## src/rtl/ultrasonic_ranger_pkg.sv

```systemverilog
// Shared ranging definitions: FSM encoding and default timing for the 12.25 MHz domain.
package ultrasonic_ranger_pkg;

  typedef enum logic [2:0] {
    ST_IDLE,
    ST_TRIG,
    ST_WAIT_RISE,
    ST_MEASURE,
    ST_HOLDOFF
  } state_e;

  localparam int unsigned RANGE_CLK_HZ      = 12_250_000;
  localparam int unsigned CYCLES_PER_CM     = 350;

  localparam int unsigned DEF_WIDTH_W       = 16;
  localparam int unsigned DEF_TRIG_CYCLES   = 123;
  localparam int unsigned DEF_PERIOD_CYCLES = 735_000;
  localparam int unsigned DEF_RISE_TIMEOUT  = 61_250;

endpackage

```

## src/rtl/ultrasonic_ranger_sync_edge.sv

```systemverilog
// Two-flop synchroniser for the raw echo pin plus registered rise/fall pulses.
// A pin edge shows up on rise_o/fall_o three clk_i edges later.
module ultrasonic_ranger_sync_edge (
  input  logic clk_i,
  input  logic reset_ni,
  input  logic d_i,
  output logic rise_o,
  output logic fall_o
);

  logic s1_q, s2_q, s3_q, rise_q, fall_q;
  logic s1_d, s2_d, s3_d, rise_d, fall_d;

  // Next values: shift the pin through the chain, compare the last two stages.
  always_comb begin
    s1_d   = d_i;
    s2_d   = s1_q;
    s3_d   = s2_q;
    rise_d = s2_q & ~s3_q;
    fall_d = ~s2_q & s3_q;
  end

  // Synchroniser and edge registers, all clear on reset.
  always_ff @(posedge clk_i or negedge reset_ni) begin
    if (!reset_ni) begin
      s1_q   <= 1'b0;
      s2_q   <= 1'b0;
      s3_q   <= 1'b0;
      rise_q <= 1'b0;
      fall_q <= 1'b0;
    end else begin
      s1_q   <= s1_d;
      s2_q   <= s2_d;
      s3_q   <= s3_d;
      rise_q <= rise_d;
      fall_q <= fall_d;
    end
  end

  assign rise_o = rise_q;
  assign fall_o = fall_q;

endmodule

```

## src/rtl/ultrasonic_ranger.sv

```systemverilog
// HC-SR04 ranging front-end: fires the trigger, times the echo, emits one sample per ping.
module ultrasonic_ranger
  import ultrasonic_ranger_pkg::*;
#(
  parameter int unsigned WIDTH_W       = DEF_WIDTH_W,
  parameter int unsigned TRIG_CYCLES   = DEF_TRIG_CYCLES,
  parameter int unsigned PERIOD_CYCLES = DEF_PERIOD_CYCLES,
  parameter int unsigned RISE_TIMEOUT  = DEF_RISE_TIMEOUT
) (
  input  logic               clk_i,
  input  logic               reset_ni,
  input  logic               enable_i,
  input  logic               echo_i,
  output logic               trig_o,
  output logic [WIDTH_W-1:0] width_o,
  output logic               ready_o,
  output logic               timeout_o,
  output logic               busy_o
);

  // One timer serves both the trigger high time and the rise timeout.
  localparam int unsigned TMR_MAX = (TRIG_CYCLES > RISE_TIMEOUT) ? TRIG_CYCLES : RISE_TIMEOUT;
  localparam int unsigned TMR_W   = $clog2(TMR_MAX);
  localparam int unsigned PER_W   = $clog2(PERIOD_CYCLES);

  localparam logic [TMR_W-1:0]   TRIG_LAST = TMR_W'(TRIG_CYCLES - 1);
  localparam logic [TMR_W-1:0]   RISE_LAST = TMR_W'(RISE_TIMEOUT - 1);
  localparam logic [PER_W-1:0]   PER_LAST  = PER_W'(PERIOD_CYCLES - 1);
  localparam logic [WIDTH_W-1:0] CNT_MAX   = '1;

  // A ping (trigger + worst-case wait + saturated echo) must fit inside one period.
  if (PERIOD_CYCLES <= TRIG_CYCLES + RISE_TIMEOUT + (1 << WIDTH_W)) begin : g_period_check
    $error("PERIOD_CYCLES too short for TRIG_CYCLES + RISE_TIMEOUT + 2**WIDTH_W");
  end

  logic echo_rise, echo_fall;

  ultrasonic_ranger_sync_edge u_sync (
    .clk_i   (clk_i),
    .reset_ni(reset_ni),
    .d_i     (echo_i),
    .rise_o  (echo_rise),
    .fall_o  (echo_fall)
  );

  state_e             state_q, state_d;
  logic [PER_W-1:0]   per_q, per_d;
  logic [TMR_W-1:0]   tmr_q, tmr_d;
  logic [WIDTH_W-1:0] cnt_q, cnt_d;
  logic [WIDTH_W-1:0] width_q, width_d;
  logic               trig_q, trig_d;
  logic               ready_q, ready_d;
  logic               timeout_q, timeout_d;

  // Next-state and output logic; saturation beats fall, rise beats timeout.
  always_comb begin
    state_d   = state_q;
    per_d     = (per_q == PER_LAST) ? '0 : per_q + 1'b1;
    tmr_d     = tmr_q;
    cnt_d     = cnt_q;
    trig_d    = trig_q;
    width_d   = width_q;
    timeout_d = timeout_q;
    ready_d   = 1'b0;
    case (state_q)
      ST_IDLE: begin
        if (enable_i) begin
          state_d = ST_TRIG;
          trig_d  = 1'b1;
          per_d   = '0;
          tmr_d   = '0;
        end
      end
      ST_TRIG: begin
        if (tmr_q == TRIG_LAST) begin
          state_d = ST_WAIT_RISE;
          trig_d  = 1'b0;
          tmr_d   = '0;
        end else begin
          tmr_d = tmr_q + 1'b1;
        end
      end
      ST_WAIT_RISE: begin
        if (echo_rise) begin
          state_d = ST_MEASURE;
          cnt_d   = WIDTH_W'(1);
        end else if (tmr_q == RISE_LAST) begin
          state_d   = ST_HOLDOFF;
          width_d   = '0;
          timeout_d = 1'b1;
          ready_d   = 1'b1;
        end else begin
          tmr_d = tmr_q + 1'b1;
        end
      end
      ST_MEASURE: begin
        if (cnt_q == CNT_MAX) begin
          state_d   = ST_HOLDOFF;
          width_d   = CNT_MAX;
          timeout_d = 1'b1;
          ready_d   = 1'b1;
        end else if (echo_fall) begin
          state_d   = ST_HOLDOFF;
          width_d   = cnt_q;
          timeout_d = 1'b0;
          ready_d   = 1'b1;
        end else begin
          cnt_d = cnt_q + 1'b1;
        end
      end
      ST_HOLDOFF: begin
        // The period counter wrap re-arms, so pings stay exactly one period apart.
        if (per_q == PER_LAST) begin
          if (enable_i) begin
            state_d = ST_TRIG;
            trig_d  = 1'b1;
            per_d   = '0;
            tmr_d   = '0;
          end else begin
            state_d = ST_IDLE;
          end
        end
      end
      default: state_d = ST_IDLE;
    endcase
  end

  // State, counters and output registers; reset aborts any ping in flight.
  always_ff @(posedge clk_i or negedge reset_ni) begin
    if (!reset_ni) begin
      state_q   <= ST_IDLE;
      per_q     <= '0;
      tmr_q     <= '0;
      cnt_q     <= '0;
      trig_q    <= 1'b0;
      width_q   <= '0;
      ready_q   <= 1'b0;
      timeout_q <= 1'b0;
    end else begin
      state_q   <= state_d;
      per_q     <= per_d;
      tmr_q     <= tmr_d;
      cnt_q     <= cnt_d;
      trig_q    <= trig_d;
      width_q   <= width_d;
      ready_q   <= ready_d;
      timeout_q <= timeout_d;
    end
  end

  assign trig_o    = trig_q;
  assign width_o   = width_q;
  assign ready_o   = ready_q;
  assign timeout_o = timeout_q;
  assign busy_o    = (state_q != ST_IDLE);

endmodule

```

## config.mk

```make
export PLATFORM = asap7
export DESIGN_NAME = ultrasonic_ranger
export DESIGN_NICKNAME = d
export VERILOG_FILES = /design/src/rtl/ultrasonic_ranger_pkg.sv /design/src/rtl/ultrasonic_ranger_sync_edge.sv /design/src/rtl/ultrasonic_ranger.sv
export SDC_FILE = /design/constraint.sdc
export NUM_CORES = 1
export LEC_CHECK = 0
export BUFFER_PORTS_ARGS = -buffer_cell BUFx2_ASAP7_75t_R
export CAP_MARGIN = 20
export CORE_MARGIN = 1
export CORE_UTILIZATION = 34
export CORNER = TC
export DETAILED_ROUTE_END_ITERATION = 8
export MAX_ROUTING_LAYER = M5
export PLACE_DENSITY_LB_ADDON = 0.15
export SLEW_MARGIN = 30
export SYNTH_ARGS = -nofsm -noshare
export SYNTH_HDL_FRONTEND = slang
export SYNTH_SLANG_ARGS = --single-unit
```

## constraint.sdc

```tcl
# times in ps, capacitances in fF
create_clock -name clk_i -period 410 [get_ports clk_i]
set_input_delay 20.5 -clock clk_i [delete_from_list [all_inputs] [get_ports clk_i]]
set_output_delay 20.5 -clock clk_i [all_outputs]
set_load 5 [all_outputs]
```

# After elaboration in Yosys (flattened, before gate mapping)
# Cells that the tools add are included.
op_classes:
  reduce_logical: 10
  n_addsub: 3
  bitwise: 4
  n_eq_ne: 19
  n_mux: 42
ops:
  columns: ["op", "n"]
  rows:
  - ["16-bit two-way mux", 12]
  - ["16-bit one-hot mux with 2 select lines", 2]
  - ["16-bit one-hot mux with 4 select lines", 1]
  - ["20-bit two-way mux", 3]
  - ["20-bit one-hot mux with 2 select lines", 1]
  - ["16-bit by 1-bit adder with 16-bit output, second input constant", 2]
  - ["16-bit == test, second input constant", 2]
  - ["3-bit two-way mux", 7]
  - ["20-bit by 1-bit adder with 20-bit output, second input constant", 1]
  - ["20-bit == test, second input constant", 1]
  - ["16-bit by 7-bit == test with 1-bit output, second input constant", 1]
  - ["2-bit != test, second input constant", 8]
  - ["3-bit one-hot mux with 5 select lines", 1]
  - ["1-bit two-way mux", 12]
  - ["4-bit AND reduction", 3]
  - ["3-bit by 2-bit == test with 1-bit output, second input constant", 2]
  - ["3-bit by 2-bit != test with 1-bit output, second input constant", 2]
  - ["3-bit nonzero test", 2]
  - ["5-bit AND reduction", 1]
  - ["1-bit one-hot mux with 2 select lines", 2]
  - ["4-bit nonzero test", 1]
  - ["3-bit by 1-bit == test with 1-bit output, second input constant", 1]
  - ["3-bit == test, second input constant", 1]
  - ["3-bit logical NOT", 1]
  - ["other kinds (6)", 8]
word_totals:
  ff_bits: 79
  wordCells: 91

# Depth between registers and ports, before layout
logic_depth:
  word_depth: 5
  ltp_mapped: 8

# Cells and area by module
# A second synthesis with hierarchy kept.
unflattened:
  cells_unflattened: 428
  hier_area_um2: 61.615
modules_own_cells:
  columns: ["module", "instances", "cells_per_inst", "area_per_inst_um2"]
  rows:
  - ["ultrasonic_ranger", 1, 416, 59.224]
  - ["ultrasonic_ranger_sync_edge", 1, 12, 2.391]

# Worst setup path after synthesis
# OpenSTA, ideal clock, no wires.
synth_timing:
  path_type: "reg2reg"
  start: "register per_q[1]"
  end: "register per_q[17]"
  path_slack_ps: 61.5
  setup_time_ps: 18.8
  path_stages_with_launch: 8
  path_buffers: 1
  arrival_time_ps: 329.7
  cell_sequence: "DFFASRHQNx1 OR5x1 BUFx3 OR3x2 OR5x1 OR2x2 XOR2x2 AND2x2"
synth_via:
  elab_chain_len: 5
  elab_cells_between_ends: 6
  classes_between: "add/sub: 1; eq/ne: 1; mux: 4"
synth_rtl:
  columns: ["item", "line", "source"]
  rows:
  - ["start, declared", "ultrasonic_ranger.sv:47", "logic [PER_W-1:0] per_q, per_d;"]
  - ["start signal, assigned", "ultrasonic_ranger.sv:141", "per_q <= per_d;"]
  - ["20-bit by 1-bit adder with 20-bit output or 20-bit == test (tied branches)", "ultrasonic_ranger.sv:58, ultrasonic_ranger.sv:113", null]
  - ["20-bit two-way mux", "ultrasonic_ranger.sv:58", "per_d = (per_q == PER_LAST) ? '0 : per_q + 1'b1;"]
  - ["20-bit two-way mux", "ultrasonic_ranger.sv:67, ultrasonic_ranger.sv:114", null]
  - ["20-bit two-way mux", "ultrasonic_ranger.sv:113", "if (per_q == PER_LAST) begin"]
  - ["20-bit one-hot mux with 2 select lines *", "ultrasonic_ranger.sv:65", "case (state_q)"]
  - ["via per_d[17]", "ultrasonic_ranger.sv:47", null]
# Mark *: on every way through the listed nets, which the timed path passes. The rest lies on a longest branch.
# A chain may end at the register's enable or synchronous reset.

# Worst setup path in the final report
layout_timing:
  start: "register cnt_q[1]"
  end: "register cnt_q[4]"
layout_via:
  elab_chain_len: 4
  elab_cells_between_ends: 7
  classes_between: "add/sub: 1; eq/ne: 2; mux: 3; reduce/logical: 1"
layout_rtl:
  columns: ["item", "line", "source"]
  rows:
  - ["start, declared", "ultrasonic_ranger.sv:49", "logic [WIDTH_W-1:0] cnt_q, cnt_d;"]
  - ["start signal, assigned", "ultrasonic_ranger.sv:143", "cnt_q <= cnt_d;"]
  - ["16-bit by 1-bit adder with 16-bit output", "ultrasonic_ranger.sv:108", "cnt_d = cnt_q + 1'b1;"]
  - ["16-bit two-way mux", "ultrasonic_ranger.sv:102", "end else if (echo_fall) begin"]
  - ["16-bit two-way mux", "ultrasonic_ranger.sv:97", "if (cnt_q == CNT_MAX) begin"]
  - ["16-bit one-hot mux with 2 select lines", "ultrasonic_ranger.sv:65", null]
# Parallel ways exist; a longest one is shown, timed or not. The select of a mux whose other input is x is not followed.

==> reports/qor.yml <==
worst_slack_ps: 62.41
fin_setup_tns_ps: 0
core_um2: 171.5
utilization_pct: 40.61
register_area_um2: 29.95
critical_path_buf_inv_count: 0
antenna_left: 0
drive_gt1_share_pct: 22.52
synthToLayoutAreaGrowth_pct: 16.18
crit_family: "simple AND/OR/NAND/NOR gates"
post_dp_cell_area_um2: 67.24
fmax_mhz: 2877
total_power_mw: 0.7074
crit_required_ps: 457
dp_hpwl_um: 724.2
vias: 3952
cts_hold_buffers: 6
num-fill-cells: 880
hold_ws_ps: -0.5687
setup_viol: 0
r2r_slack_ps: 62
grt_pass1_vias: 3658
ios: 24
start_kind: "register"
worstPathCellList: "OR4x1 > OR2x2 > OAI21x1 > AND2x2 > AO21x1 > OA21x2"
slowest_delay_ps: 81
die_y_um: 15.28
violations: "negative hold slack"
synth_area_um2: 59.94
route.detailed.drc: 0
grt_pass1_wl_um: 1723
worstSetupPathType: "register to register"
peakVddDrop_mv: 2.258
syn_inst: 402
wl_per_cell_um: 1.686
ys_warn_count: 1
final_cell_area_um2: 69.63
rr_worst_depth: 6
drt-total-wl_um: 1030
numCtsBuffers: 9
post_cts_resize_count: 0
grt_start_max_net_pins: 44
dr.pass1.iters: 4
dp_slack_ps: 64.72
antenna_cells: 0
synth_area_per_cell_um2: 0.1491
skew_ps: 4.238
cp-end-kind: "register"
grt_overflow: 0
fin_crit_sh_pct: 84.78
cap_viol_max_count: 0
ys_types: 31
placed_cells: 590
die_area_um2: 233.4
row_count: 48
cts_tree: "built"
worstMarginPinSlew_ps: 170.8
htree_num_levels: 3
yosysSeqAreaShare_pct: 49.96
crit_slowest_cell: "DFFASRHQNx1"
rsz0062_at_grt: "no"
final_cell_mix: "DFFASRHQNx1 (79), TIEHIx1 (79), OR3x1 (48)"
leakage_nw: 47.83
clk_latency_ps: 64
clock-sinks: 79
min_period_ps: 347.6
drtIter0Drc: 92
die_w_um: 15.28
synth-seq-cells: 79
grtUsageTotal_pct: 7.493
via_per_inst: 6.468
cts_root_buffer: "BUFx4"
drv_slew: 0
status: "complete, but fails checks"
worstHoldPathType: "primary input to asynchronous set/reset pin"
port_buffers: 23
timing.rr.end: "cnt_q[4]$_DFFE_PN0P_"
path_clk_slew_ps: 24
post_cts.repair.setup_buffers: 0
fin_nets: 515
r2r_start: "cnt_q[1]$_DFFE_PN0P_"
fin_cells: 611
power.density_mw_per_mm2: 10160
worstPathArrival_ps: 395
hold_viol: 6
start_util_pct: 34.96
timing.slew.headroom_pct: 46.64
clock_path_buffers: 2
place.gp.congestion: 0.5848
cp_max_fo: 14
multi_input_area_um2: 27.08
==> worst max-delay path by stage <==
stage	start	depth (start not counted)	end	slack (ps)
3_3_place_gp	per_q[1]$_DFF_PN0_	6	per_q[17]$_DFF_PN0_	68
4_1_cts	cnt_q[1]$_DFFE_PN0P_	6	cnt_q[9]$_DFFE_PN0P_	64
3_5_place_dp	state_q[0]$_DFFE_PN0P_	6	tmr_q[8]$_DFFE_PN0P_	65
6_report	cnt_q[1]$_DFFE_PN0P_	6	cnt_q[4]$_DFFE_PN0P_	62
2_1_floorplan	per_q[1]$_DFF_PN0_	7	per_q[17]$_DFF_PN0_	61
5_1_grt	state_q[0]$_DFFE_PN0P_	6	tmr_q[11]$_DFFE_PN0P_	52
==> layout make-up <==
type | instances | area share [%]
flip-flops and latches | 79 | 43.01
multi-input cells | 268 | 38.88
tie cells | 79 | 4.962
well taps | 96 | 4.020
repair buffers | 35 | 3.874
clock buffers | 14 | 2.701
inverters | 39 | 2.450
clock inverters | 1 | 0.1047
==> logic make-up (layout without fill, tap and decap cells) <==
logic type / count (synthesis) / count (layout) / synth area share [%]
AOI/OAI and AO/OA: 87 / 87 / 15.91
and+or+nand+nor: 167 / 167 / 25.49
other: 1 / 79 / 0.07297
xor gates and xnor gates: 14 / 14 / 3.770
DFF: 79 / 79 / 49.96
buffers and inverters: 54 / 89 / 4.792
==> where the power goes <==
part	switching (mW)	total, mW	leakage (nW)	internal, mW
combinational	0.179	0.301	33.4	0.122
sequential	0.0398	0.244	11.8	0.204
clock	0.0752	0.162	2.55	0.0871
==> sequential cells by signal (all words and copies together), names as in the netlist, 3 cells and up <==
signal	count
width_o	16
tmr_q	16
per_q	20
cnt_q	16
state_q	3
==> per-layer routing <==
| metal | part of all wire (%) | wire length [µm] | vias to the layer above | GRT usage, % |
|---|---|---|---|---|
| M5 | 2.3 | 24 | 0 | 2.038 |
| M7 | 0 | 0 | - | - |
| M3 | 49 | 501 | 141 | 10.85 |
| M6 | 0 | 0 | 0 | - |
| M1 | - | - | 1520 | - |
| M2 | 43 | 439 | 2271 | 13.80 |
| M4 | 6.2 | 64 | 20 | 1.597 |
==> cells in the mapped netlist <==
| master | count | area (µm²) |
|---|---|---|
| TIEHIx1 | 1 | 0.04374 |
| DFFASRHQNx1 | 79 | 29.95 |
| NOR2x1 | 10 | 0.8748 |
| OA211x2 | 1 | 0.1166 |
| AND5x1 | 4 | 0.4666 |
| AOI211x1 | 1 | 0.1750 |
| OR4x1 | 12 | 1.225 |
| AND3x1 | 30 | 2.624 |
| OR5x1 | 2 | 0.2333 |
| OAI21x1 | 39 | 4.549 |
| OR2x2 | 12 | 1.050 |
| BUFx4f | 1 | 0.1166 |
| OA21x2 | 17 | 1.735 |
| AND2x2 | 20 | 1.750 |
| AO22x1 | 1 | 0.1312 |
| AO21x1 | 20 | 1.750 |
| NAND2x1 | 18 | 1.575 |
| INVx1 | 39 | 1.706 |
| BUFx2 | 12 | 0.8748 |
| XNOR2x2 | 4 | 0.6415 |
| AOI21x1 | 6 | 0.6998 |
| AO31x2 | 1 | 0.2333 |
| OAI22x1 | 1 | 0.1458 |
| XOR2x2 | 9 | 1.443 |
| OR3x2 | 1 | 0.1021 |
| OR3x1 | 48 | 4.199 |
| AND2x4 | 1 | 0.1458 |
| XNOR2x1 | 1 | 0.1750 |
| NOR3x1 | 2 | 0.3208 |
| BUFx3 | 2 | 0.1750 |
| AND4x1 | 7 | 0.7144 |
Power figures use the tool's default switching activity.
